[src/rtl/cevero_ft_pkg.sv]
// rtl/cevero_ft_pkg.sv - shared types and defaults for the CEVERO lockstep wrapper
// Recovery FSM states, the per-cycle compare vector and its idle-data masking.
package cevero_ft_pkg;

  typedef enum logic [1:0] {
    RUN    = 2'd0,
    DRAIN  = 2'd1,
    RESET  = 2'd2,
    FAILED = 2'd3
  } ft_state_e;

  typedef struct packed {
    logic        instr_req;
    logic [31:0] instr_addr;
    logic        data_req;
    logic        data_we;
    logic [3:0]  data_be;
    logic [31:0] data_addr;
    logic [31:0] data_wdata;
  } cmp_vec_t;

  localparam int unsigned RST_CYCLES_DEFAULT  = 4;
  localparam int unsigned MAX_RETRIES_DEFAULT = 3;

  // Store attributes are don't-care while no data request is presented.
  function automatic cmp_vec_t mask_idle_data(input cmp_vec_t v);
    cmp_vec_t m;
    m = v;
    if (!v.data_req) begin
      m.data_we    = 1'b0;
      m.data_be    = '0;
      m.data_wdata = '0;
    end
    return m;
  endfunction

endpackage

[src/rtl/cevero_ft_checker.sv]
// rtl/cevero_ft_checker.sv - per-cycle comparator of the two cores' bus vectors
// With FT_ERROR_INJECT_EN, force_error_i flips bit 0 of core_1's addresses once.
module cevero_ft_checker
  import cevero_ft_pkg::*;
(
  input  logic     clk_i,
  input  logic     rst_i,
  input  logic     run_i,
  input  logic     force_error_i,
  input  cmp_vec_t vec_0_i,
  input  cmp_vec_t vec_1_i,
  output logic     mismatch_o
);
  cmp_vec_t v0, v1;

`ifdef FT_ERROR_INJECT_EN
  logic can_inject_error_q, can_inject_error_d;
  logic inject;

  assign inject = can_inject_error_q & force_error_i;
  // The flag is only spent when the corrupted vector is actually compared.
  assign can_inject_error_d = can_inject_error_q & ~(inject & run_i);

  always_ff @(posedge clk_i) begin
    if (rst_i) can_inject_error_q <= 1'b1;
    else       can_inject_error_q <= can_inject_error_d;
  end

  always_comb begin
    v0 = mask_idle_data(vec_0_i);
    v1 = mask_idle_data(vec_1_i);
    if (inject) begin
      v1.instr_addr[0] = ~v1.instr_addr[0];
      v1.data_addr[0]  = ~v1.data_addr[0];
    end
  end
`else
  logic unused_inputs;
  assign unused_inputs = ^{clk_i, rst_i, force_error_i};

  always_comb begin
    v0 = mask_idle_data(vec_0_i);
    v1 = mask_idle_data(vec_1_i);
  end
`endif

  assign mismatch_o = run_i & (v0 != v1);
endmodule

[src/rtl/ibex_core.sv]
// rtl/ibex_core.sv - minimal behavioural stand-in with the ibex_core bus interface
// Tiny accumulator ISA: 1 LOADI, 2 MULI, 3 STORE, 4 LOAD, F HALT, others NOP.
module ibex_core (
  input  logic        clk_i,
  input  logic        rst_ni,
  input  logic        test_en_i,
  input  logic [31:0] hart_id_i,
  input  logic [31:0] boot_addr_i,
  output logic        instr_req_o,
  input  logic        instr_gnt_i,
  input  logic        instr_rvalid_i,
  output logic [31:0] instr_addr_o,
  input  logic [31:0] instr_rdata_i,
  input  logic        instr_err_i,
  output logic        data_req_o,
  input  logic        data_gnt_i,
  input  logic        data_rvalid_i,
  output logic        data_we_o,
  output logic [3:0]  data_be_o,
  output logic [31:0] data_addr_o,
  output logic [31:0] data_wdata_o,
  input  logic [31:0] data_rdata_i,
  input  logic        data_err_i,
  input  logic        irq_software_i,
  input  logic        irq_timer_i,
  input  logic        irq_external_i,
  input  logic [14:0] irq_fast_i,
  input  logic        irq_nm_i,
  input  logic        debug_req_i,
  input  logic        fetch_enable_i,
  output logic        core_sleep_o
);
  localparam logic [2:0] C_FETCH  = 3'd0;
  localparam logic [2:0] C_WAIT_I = 3'd1;
  localparam logic [2:0] C_DREQ   = 3'd2;
  localparam logic [2:0] C_WAIT_D = 3'd3;
  localparam logic [2:0] C_HALT   = 3'd4;

  logic [2:0]  st_q, st_d;
  logic [31:0] pc_q, pc_d, acc_q, acc_d, ir_q, ir_d;
  logic [3:0]  new_op;
  logic        unused_inputs;

  assign new_op = instr_rdata_i[31:28];
  assign unused_inputs = ^{test_en_i, hart_id_i, data_err_i, irq_software_i, irq_timer_i,
                           irq_external_i, irq_fast_i, irq_nm_i, debug_req_i, ir_q[27:16]};

  always_ff @(posedge clk_i) begin
    if (!rst_ni) begin
      st_q  <= C_FETCH;
      pc_q  <= boot_addr_i;
      acc_q <= '0;
      ir_q  <= '0;
    end else begin
      st_q  <= st_d;
      pc_q  <= pc_d;
      acc_q <= acc_d;
      ir_q  <= ir_d;
    end
  end

  always_comb begin
    st_d  = st_q;
    pc_d  = pc_q;
    acc_d = acc_q;
    ir_d  = ir_q;
    case (st_q)
      C_FETCH: if (fetch_enable_i && instr_gnt_i) st_d = C_WAIT_I;
      C_WAIT_I: begin
        if (instr_rvalid_i) begin
          ir_d = instr_rdata_i;
          if (instr_err_i || new_op == 4'hf) begin
            st_d = C_HALT;
          end else if (new_op == 4'h3 || new_op == 4'h4) begin
            st_d = C_DREQ;
          end else begin
            st_d = C_FETCH;
            pc_d = pc_q + 32'd4;
            if (new_op == 4'h1) acc_d = {16'h0, instr_rdata_i[15:0]};
            else if (new_op == 4'h2) acc_d = acc_q * {16'h0, instr_rdata_i[15:0]};
          end
        end
      end
      C_DREQ: if (data_gnt_i) st_d = C_WAIT_D;
      C_WAIT_D: begin
        if (data_rvalid_i) begin
          st_d = C_FETCH;
          pc_d = pc_q + 32'd4;
          if (ir_q[31:28] == 4'h4) acc_d = data_rdata_i;
        end
      end
      default: ;
    endcase
  end

  always_comb begin
    instr_req_o  = (st_q == C_FETCH) && fetch_enable_i;
    instr_addr_o = pc_q;
    data_req_o   = (st_q == C_DREQ);
    data_we_o    = (ir_q[31:28] == 4'h3);
    data_be_o    = 4'hf;
    data_addr_o  = {16'h0, ir_q[15:0]};
    data_wdata_o = acc_q;
    core_sleep_o = (st_q == C_HALT);
  end
endmodule

[src/rtl/cevero_ft_lockstep.sv]
// rtl/cevero_ft_lockstep.sv - dual-core lockstep wrapper with drain/reset/retry recovery
// Optional fault injection through FT_ERROR_INJECT_EN (see cevero_ft_checker).
module cevero_ft_lockstep
  import cevero_ft_pkg::*;
#(
  parameter int unsigned RST_CYCLES  = RST_CYCLES_DEFAULT,
  parameter int unsigned MAX_RETRIES = MAX_RETRIES_DEFAULT
) (
  input  logic        clk_i,
  input  logic        rst_i,
  input  logic        test_en_i,
  input  logic        force_error_i,
  input  logic [31:0] hart_id_i,
  input  logic [31:0] boot_addr_i,
  output logic        instr_req_o,
  input  logic        instr_gnt_i,
  input  logic        instr_rvalid_i,
  output logic [31:0] instr_addr_o,
  input  logic [31:0] instr_rdata_i,
  input  logic        instr_err_i,
  output logic        data_req_o,
  input  logic        data_gnt_i,
  input  logic        data_rvalid_i,
  output logic        data_we_o,
  output logic [3:0]  data_be_o,
  output logic [31:0] data_addr_o,
  output logic [31:0] data_wdata_o,
  input  logic [31:0] data_rdata_i,
  input  logic        data_err_i,
  input  logic        irq_software_i,
  input  logic        irq_timer_i,
  input  logic        irq_external_i,
  input  logic        irq_nm_i,
  input  logic [14:0] irq_fast_i,
  input  logic        debug_req_i,
  input  logic        fetch_enable_i,
  output logic        alert_minor_o,
  output logic        alert_major_o,
  output logic        core_sleep_o,
  output logic [31:0] instr_addr_o_0
);
  ft_state_e   state_q, state_d;
  logic [7:0]  retry_q, retry_d, rst_cnt_q, rst_cnt_d;
  logic        core_rst_q, core_rst_d;
  logic        alert_minor_q, alert_minor_d;
  logic        i_out_q, i_out_d, d_out_q, d_out_d;
  logic        chk_mismatch, mismatch, run_ok;
  logic        core_rst_n, core_instr_gnt, core_data_gnt;

  logic        c0_instr_req, c0_data_req, c0_data_we, c0_sleep;
  logic        c1_instr_req, c1_data_req, c1_data_we, c1_sleep;
  logic [3:0]  c0_data_be, c1_data_be;
  logic [31:0] c0_instr_addr, c0_data_addr, c0_data_wdata;
  logic [31:0] c1_instr_addr, c1_data_addr, c1_data_wdata;
  cmp_vec_t    vec_0, vec_1;

  assign core_rst_n = ~core_rst_q;
  // A grant only means something to the cores when the wrapper let the request out.
  assign core_instr_gnt = instr_gnt_i & instr_req_o;
  assign core_data_gnt  = data_gnt_i & data_req_o;

  ibex_core u_core_0 (
    .clk_i, .rst_ni(core_rst_n), .test_en_i, .hart_id_i, .boot_addr_i,
    .instr_req_o(c0_instr_req), .instr_gnt_i(core_instr_gnt), .instr_rvalid_i,
    .instr_addr_o(c0_instr_addr), .instr_rdata_i, .instr_err_i,
    .data_req_o(c0_data_req), .data_gnt_i(core_data_gnt), .data_rvalid_i,
    .data_we_o(c0_data_we), .data_be_o(c0_data_be), .data_addr_o(c0_data_addr),
    .data_wdata_o(c0_data_wdata), .data_rdata_i, .data_err_i,
    .irq_software_i, .irq_timer_i, .irq_external_i, .irq_fast_i, .irq_nm_i,
    .debug_req_i, .fetch_enable_i, .core_sleep_o(c0_sleep)
  );

  ibex_core u_core_1 (
    .clk_i, .rst_ni(core_rst_n), .test_en_i, .hart_id_i, .boot_addr_i,
    .instr_req_o(c1_instr_req), .instr_gnt_i(core_instr_gnt), .instr_rvalid_i,
    .instr_addr_o(c1_instr_addr), .instr_rdata_i, .instr_err_i,
    .data_req_o(c1_data_req), .data_gnt_i(core_data_gnt), .data_rvalid_i,
    .data_we_o(c1_data_we), .data_be_o(c1_data_be), .data_addr_o(c1_data_addr),
    .data_wdata_o(c1_data_wdata), .data_rdata_i, .data_err_i,
    .irq_software_i, .irq_timer_i, .irq_external_i, .irq_fast_i, .irq_nm_i,
    .debug_req_i, .fetch_enable_i, .core_sleep_o(c1_sleep)
  );

  assign vec_0 = '{c0_instr_req, c0_instr_addr, c0_data_req, c0_data_we,
                   c0_data_be, c0_data_addr, c0_data_wdata};
  assign vec_1 = '{c1_instr_req, c1_instr_addr, c1_data_req, c1_data_we,
                   c1_data_be, c1_data_addr, c1_data_wdata};

  cevero_ft_checker u_checker (
    .clk_i,
    .rst_i,
    .run_i        (state_q == RUN),
    .force_error_i,
    .vec_0_i      (vec_0),
    .vec_1_i      (vec_1),
    .mismatch_o   (chk_mismatch)
  );

  assign mismatch = chk_mismatch & ~rst_i;

  always_ff @(posedge clk_i) begin
    if (rst_i) begin
      state_q       <= RUN;
      retry_q       <= '0;
      rst_cnt_q     <= '0;
      alert_minor_q <= 1'b0;
      i_out_q       <= 1'b0;
      d_out_q       <= 1'b0;
    end else begin
      state_q       <= state_d;
      retry_q       <= retry_d;
      rst_cnt_q     <= rst_cnt_d;
      alert_minor_q <= alert_minor_d;
      i_out_q       <= i_out_d;
      d_out_q       <= d_out_d;
    end
    core_rst_q <= core_rst_d;
  end

  always_comb begin
    state_d       = state_q;
    retry_d       = retry_q;
    rst_cnt_d     = '0;
    alert_minor_d = 1'b0;
    i_out_d       = (i_out_q & ~instr_rvalid_i) | (instr_req_o & instr_gnt_i);
    d_out_d       = (d_out_q & ~data_rvalid_i) | (data_req_o & data_gnt_i);
    case (state_q)
      RUN: begin
        if (mismatch) begin
          if (retry_q == 8'(MAX_RETRIES)) begin
            state_d = FAILED;
          end else begin
            state_d       = DRAIN;
            retry_d       = retry_q + 8'd1;
            alert_minor_d = 1'b1;
          end
        end
      end
      DRAIN: if (!i_out_q && !d_out_q) state_d = RESET;
      RESET: begin
        if (rst_cnt_q == 8'(RST_CYCLES - 1)) state_d = RUN;
        else rst_cnt_d = rst_cnt_q + 8'd1;
      end
      default: state_d = FAILED;
    endcase
    core_rst_d = rst_i | (state_d == RESET) | (state_d == FAILED);
  end

  always_comb begin
    run_ok         = ~rst_i & (state_q == RUN) & ~mismatch;
    instr_req_o    = run_ok & c0_instr_req;
    data_req_o     = run_ok & c0_data_req;
    instr_addr_o   = rst_i ? '0 : c0_instr_addr;
    data_we_o      = ~rst_i & c0_data_we;
    data_be_o      = rst_i ? '0 : c0_data_be;
    data_addr_o    = rst_i ? '0 : c0_data_addr;
    data_wdata_o   = rst_i ? '0 : c0_data_wdata;
    alert_minor_o  = alert_minor_q;
    alert_major_o  = ~rst_i & (state_q == FAILED);
    core_sleep_o   = ~rst_i & c0_sleep & c1_sleep;
    instr_addr_o_0 = c0_instr_addr;
  end
endmodule

[config.mk]
export PLATFORM = asap7
export DESIGN_NAME = cevero_ft_lockstep
export DESIGN_NICKNAME = d
export VERILOG_FILES = /design/src/rtl/cevero_ft_pkg.sv /design/src/rtl/cevero_ft_checker.sv /design/src/rtl/ibex_core.sv /design/src/rtl/cevero_ft_lockstep.sv
export SDC_FILE = /design/constraint.sdc
export NUM_CORES = 2
export LEC_CHECK = 0
export BUFFER_PORTS_ARGS = -buffer_cell BUFx2_ASAP7_75t_R
export CAP_MARGIN = 30
export CELL_PAD_IN_SITES_DETAIL_PLACEMENT = 0
export CELL_PAD_IN_SITES_GLOBAL_PLACEMENT = 1
export CORE_AREA = 1 1 41.8 42
export CORNER = BC
export CTS_CLUSTER_SIZE = 12
export DETAILED_ROUTE_END_ITERATION = 8
export DIE_AREA = 0 0 42.8 43
export PLACE_DENSITY = 0.54
export SYNTH_ARGS = -nofsm -noshare
export SYNTH_HDL_FRONTEND = slang
export SYNTH_SLANG_ARGS = --single-unit
[constraint.sdc]
# times in ps, capacitances in fF
create_clock -name clk_i -period 1065 [get_ports clk_i]
set_input_delay 53.25 -clock clk_i [delete_from_list [all_inputs] [get_ports clk_i]]
set_output_delay 53.25 -clock clk_i [all_outputs]
set_load 2 [all_outputs]
---- Word level (Yosys, flattened, before mapping) ----
Cells that the tools add are included.
word-level totals
  register bits after elaboration ......... 220
  output and inout port bits .............. 138
  logic and storage cells ................. 173
cells by class
  add/sub/neg operators ................... 4
  multipliers ............................. 2
  equal/unequal tests ..................... 49
  muxes and demuxes ....................... 50
  bitwise operators ....................... 25
  reductions and logical operators ........ 28
operator list
  cell                                                             count
  32-bit 2-to-1 mux                                                28
  32-bit one-hot mux with 2 select lines                           4
  87-bit inequality test                                           1
  32-bit by 3-bit adder with 32-bit output, second input constant  2
  32-bit by 16-bit multiplier with 32-bit output                   2
  3-bit inequality test, second input constant                     9
  3-bit one-hot mux with 4 select lines                            2
  2-bit inequality test, second input constant                     11
  5-bit AND reduction                                              4
  8-bit by 1-bit adder with 8-bit output, second input constant    2
  4-bit by 2-bit == test with 1-bit output, second input constant  4
  8-bit by 2-bit == test with 1-bit output, second input constant  2
  16-bit 2-to-1 mux                                                1
  3-bit 2-to-1 mux                                                 5
  1-bit bitwise AND                                                14
  7-bit AND reduction                                              2
  3-bit by 2-bit == test with 1-bit output, second input constant  4
  4-bit by 3-bit == test with 1-bit output, second input constant  3
  2-bit 2-to-1 mux                                                 5
  5-bit 2-to-1 mux                                                 2
  2-bit == test, second input constant                             4
  4-bit nonzero test                                               2
  1-bit inverter                                                   7
  3-bit by 1-bit == test with 1-bit output, second input constant  2
  20 further kinds                                                 36

---- Logic depth before layout (Yosys ltp) ----
  depth in word-level cells ............... 12
  mapped depth ............................ 29
  gate-level depth less buffers ........... 26

---- By module ----
From an unflattened synthesis, not the netlist that was laid out.
unflattened totals
  cells, all modules ...................... 4807
  area, all modules ....................... 514.718 um^2
modules (own cells, without submodules)
  module                 instances  cells an instance  area each (um^2)
  ibex_core at u_core_0  1          2177               231.137
  ibex_core at u_core_1  1          2156               229.970
  cevero_ft_checker      1          249                28.518
  cevero_ft_lockstep     1          225                25.092

---- Worst setup path after synthesis ----
No wires, ideal clock.
  kind .................................... input to register
  start point ............................. in instr_rdata_i[1]
  end point ............................... reg u_core_0.acc_q[26], in the netlist u_core_0.data_wdata_o[26]
  data arrival time ....................... 709.5 ps
  setup slack ............................. 345.4 ps
  cell stages on the path ................. 26
  buffers on the path ..................... 3
  path through ............................ BUFx2 -> BUFx2 -> BUFx2 -> AND2x2 -> FAx1 -> XOR2x2 -> AND3x1 -> FAx1 -> XNOR2x2 -> FAx1 -> XOR2x2 -> INVx1 -> OR3x1 -> OA211x2 -> INVx1 -> FAx1 -> MAJx2 -> MAJx2 -> OA21x2 -> OA21x2 -> OA211x2 -> OA211x2 -> OA211x2 -> OA211x2 -> AO221x1 -> OA211x2
on the way
  cells in the longest elaborated chain, start to end .. 7
ends and longest elaborated chain
  element                                         line                      RTL
  start: declaration                              cevero_ft_lockstep.sv:19  input logic [31:0] instr_rdata_i,
  32-bit by 16-bit multiplier with 32-bit output  ibex_core.sv:80           else if (new_op == 4'h2) acc_d = acc_q * {16'h0, instr_rdata_i[15:0]};
  32-bit 2-to-1 mux                               ibex_core.sv:80
  32-bit 2-to-1 mux                               ibex_core.sv:79           if (new_op == 4'h1) acc_d = {16'h0, instr_rdata_i[15:0]};
  32-bit 2-to-1 mux                               ibex_core.sv:74           end else if (new_op == 4'h3 || new_op == 4'h4) begin
  32-bit 2-to-1 mux                               ibex_core.sv:72           if (instr_err_i || new_op == 4'hf) begin
  32-bit 2-to-1 mux                               ibex_core.sv:70           if (instr_rvalid_i) begin
  32-bit one-hot mux with 2 select lines          ibex_core.sv:67           case (st_q)
  end signal: assignment                          ibex_core.sv:52           acc_q <= '0;
  end signal: assignment                          ibex_core.sv:57           acc_q <= acc_d;
  end: declaration                                ibex_core.sv:40           logic [31:0] pc_q, pc_d, acc_q, acc_d, ir_q, ir_d;
No other way between the ends. The select of a mux whose other input is x is not followed.
A chain may end at the register's enable or synchronous reset.

---- Worst setup path after layout ----
  start point ............................. reg u_core_0.acc_q[1], in the netlist u_core_0.data_wdata_o[1]
  end point ............................... reg u_core_0.acc_q[26], in the netlist u_core_0.data_wdata_o[26]
on the way
  cells in the longest elaborated chain, start to end .. 7
ends and longest elaborated chain
  element                                         line
  32-bit by 16-bit multiplier with 32-bit output  ibex_core.sv:80
  32-bit 2-to-1 mux                               ibex_core.sv:80
  32-bit 2-to-1 mux                               ibex_core.sv:79
  32-bit 2-to-1 mux                               ibex_core.sv:74
  32-bit 2-to-1 mux                               ibex_core.sv:72
  32-bit 2-to-1 mux                               ibex_core.sv:70
  32-bit one-hot mux with 2 select lines          ibex_core.sv:67
No other way between the ends. The select of a mux whose other input is x is not followed.

==> impl_metrics.env <==
export IMPL_fin_util_pct=31.0
export IMPL_startpoint_type="register"
export IMPL_clkSinkCount=194
export IMPL_p_int_uw=531
export IMPL_grt_overflow=0
export IMPL_total_power_uw=787
export IMPL_fin_crit_ps=762
export IMPL_io_pins=297
export IMPL_place_area_um2=506
export IMPL_holdBufCountCts=3
export IMPL_fmax_mhz=1310
export IMPL_core_area_um2=1660
export IMPL_post_cts_setup_buffers=0
export IMPL_synth_distinct_cells=46
export IMPL_num_antenna_cells=0
export IMPL_critPathKind="reg2reg"
export IMPL_port_buffers=213
export IMPL_cellLeakagePower_nw=406
export IMPL_synthFlopType="DFFHQNx1"
export IMPL_hp_class="in2reg"
export IMPL_grt_pass1_vias=33800
export IMPL_ys_warn_count=1
export IMPL_cap_violations=0
export IMPL_first_iter_violations=812
export IMPL_worst_pin_slew_ps=250
export IMPL_grt_max_degree=88
export IMPL_fin_area_um2=515
export IMPL_cp_data_required_time_ps=1129
export IMPL_setup_violations_final=0
export IMPL_pwr_share_comb_pct=20.6
export IMPL_grt_usage_pct=9.11
export IMPL_drtPass1Iterations=4
export IMPL_syn_inst=4560
export IMPL_maxSlewHeadroom_pct=21.9
export IMPL_vdd_ir_drop_worst_mv=1.43
export IMPL_routed_via_count=35400
export IMPL_nFillCells=8537
export IMPL_path_clk_slew_ps=14
export IMPL_p_switching_uw=256
export IMPL_finalCritPeriodShare_pct=71.5
export IMPL_fp_dieW_um=42.8
export IMPL_initial_core_util_pct=29.8
export IMPL_rows=151
export IMPL_cts_root_buf="BUFx8"
export IMPL_hold_viol=0
export IMPL_die_h_um=43
export IMPL_clock_path_buffers=2
export IMPL_swShare_pct=32.5
export IMPL_avgViaCountPerCell=7.13
export IMPL_hpwl_um=11100
export IMPL_tns_ps=0
export IMPL_arrival_ps=826
export IMPL_pwr_share_seq_pct=40.7
export IMPL_insertion_delay_ps=67
export IMPL_cts_resized_gates=0
export IMPL_worstSetupEndpointType="register"
export IMPL_place_congestion=0.576
export IMPL_wl_per_cell_um=2.81
export IMPL_layout_nets=5329
export IMPL_syn2layout_area_growth_pct=3.94
export IMPL_maxSlewViolCount=0
export IMPL_synth_ff_latch_count=194
export IMPL_syn_avg_cell_area_um2=0.109
export IMPL_layout_drive_gt1_share_pct=39.2
export IMPL_fin_hold_ws_ps=10.1
export IMPL_ant_nets=0
export IMPL_ys_async_sr_fraction_pct=0
export IMPL_synth_area_um2=495
export IMPL_grt_pass1_wl_um=20700
export IMPL_seq_area_um2=56.6
export IMPL_postRouteWirelength_um=13900
export IMPL_clkPwrFrac_pct=38.7
export IMPL_die_area_um2=1840
export IMPL_cts_made_buffers=17
export IMPL_cts_tree="done"
export IMPL_remaining_drc_errors=0
export IMPL_rsz0062_at_grt="false"
export IMPL_cp_max_fo=18
export IMPL_multi_input_area_um2=368
export IMPL_outcome="completed"
export IMPL_cellPowerDensity_nw_per_um2=1530
export IMPL_htree_levels=4
export IMPL_finClkSkew_ps=11.6
export IMPL_seq_area_frac_synth_pct=11.4
-- registers in the layout, summed over array words and instances (netlist names) --
register,count
core_rst_q,1
u_core_0.st_q,3
state_q,2
u_core_0.instr_addr_o,30
u_core_1.instr_addr_o,32
u_core_0.ir_q,20
u_core_0.data_wdata_o,32
u_core_1.ir_q,20
retry_q,8
rst_cnt_q,8
u_core_1.st_q,3
i_out_q,1
u_core_1.data_wdata_o,32
alert_minor_o,1
d_out_q,1
-- stage by stage --
step,setup slack [ps],std cells
5_1_grt,277,4961
3_3_place_gp,288,4922
3_5_place_dp,290,4925
4_1_cts,304,4960
2_1_floorplan,345,4575
6_report,303,4961
-- layout make-up --
class / count / share of cell area (%)
Inverter: 1170 / 9.94
Multi-Input combinational cell: 2929 / 71.5
Timing Repair Buffer: 242 / 3.64
Tie cell: 16 / 0.136
Sequential cell: 194 / 11.0
Tap cell: 378 / 2.14
Clock inverter: 12 / 0.586
Clock buffer: 20 / 1.08
-- critical path, cell delays in order, from the launching register on --
cell and delay (ps):
DFFHQNx1 69, INVx1 65, AND2x2 38, FAx1 28, INVx1 14, FAx1 45
OR3x1 25, INVx1 15, NOR2x1 15, XNOR2x2 25, FAx1 42, XOR2x2 30
INVx1 10, OR3x1 23, OA211x2 29, INVx1 11, FAx1 22, MAJx2 29
MAJx2 23, OA21x2 20, OA21x2 18, OA211x2 24, OA211x2 26, OA211x2 31
OA211x2 26, AO221x1 22, OA211x2 22
-- synth_stat cells (all sizes together), types with 3 or more instances --
master  count  area share [%]
OA22        7            0.21
NAND2     163             2.9
AO221      36             1.1
AO211       3            0.14
AND2      835              15
OAI21      29            0.68
AOI22       7            0.21
DFFHQN    194              11
AO21      150             2.7
NOR2      144             2.5
BUF       266             3.9
AOI21      17            0.40
OR2        69             1.2
OA31        3            0.13
AND4       19            0.39
AND5        6            0.14
AO22       16            0.42
OAI22       7            0.21
OA211     144             3.4
INV      1170              10
FA        600              25
OR3        80             1.5
OR4        51             1.1
MAJ        55             1.5
AND3       62             1.1
XNOR2     191             6.2
OR5        13            0.31
AOI221      3            0.12
AO32        4           0.094
AOI211      7            0.25
OA21       56             1.2
NOR3        3           0.097
XOR2      141             4.6
-- kinds of logic (layout without fill, tap and decap cells) --
kind of cell / Yosys count / after routing / share of synthesized area, %
compound gates: 495 / 495 / 11.4
xor+xnor: 332 / 332 / 10.8
fa+ha+maj: 655 / 655 / 26.2
buf+inv: 1436 / 1444 / 14.3
flops: 194 / 194 / 11.4
other cells: 1 / 16 / 0.00883
simple gates: 1447 / 1447 / 26.0
-- placed cells by master, fill, tap and decap left out, drive strengths merged, types with 29 or more instances in the layout --
cell and n:
INV 1175, AND2 835, FA 600, BUF 262
DFFHQN 194, XNOR2 191, NAND2 163, AO21 150
NOR2 144, OA211 144, XOR2 141, OR3 80
OR2 69, AND3 62, OA21 56, MAJ 55
OR4 51, AO221 36, OAI21 29
-- power groups by stage --
stage | clock network, mW | registers [mW] | logic (mW)
after floorplan | 0 | 0.320 | 0.129
final | 0.304 | 0.321 | 0.162
after CTS | 0.307 | 0.321 | 0.164
after detailed placement | 0 | 0.329 | 0.163
after global placement | 0 | 0.332 | 0.158
after global routing | 0.315 | 0.322 | 0.170
-- final timing paths --
path         slack, ps                                   from  cells after the start                                endpoint
max                303  u_core_0.data_wdata_o[1]$_SDFFE_PP0P_                     26  u_core_0.data_wdata_o[26]$_SDFFE_PP0P_
min                 10                         boot_addr_i[4]                      3      u_core_0.instr_addr_o[4]$_DFFE_PP_
max reg2reg        303  u_core_0.data_wdata_o[1]$_SDFFE_PP0P_                     26  u_core_0.data_wdata_o[26]$_SDFFE_PP0P_
min reg2reg         41         u_core_1.ir_q[30]$_SDFFE_PP0P_                      1          u_core_1.ir_q[30]$_SDFFE_PP0P_
-- routing by layer --
layer | part of all wire [%] | vias to the layer above | track usage [%] | routed length, um
M7 | 0 | - | 0 | 0
M5 | 1.6 | 0 | 1.12 | 220
M2 | 42 | 21400 | 22.4 | 5910
M6 | 0 | 0 | 0 | 0
M3 | 50 | 1520 | 18.9 | 6920
M4 | 6.4 | 186 | 1.64 | 897
M1 | - | 12300 | - | -
Power figures use the tool's default switching activity.
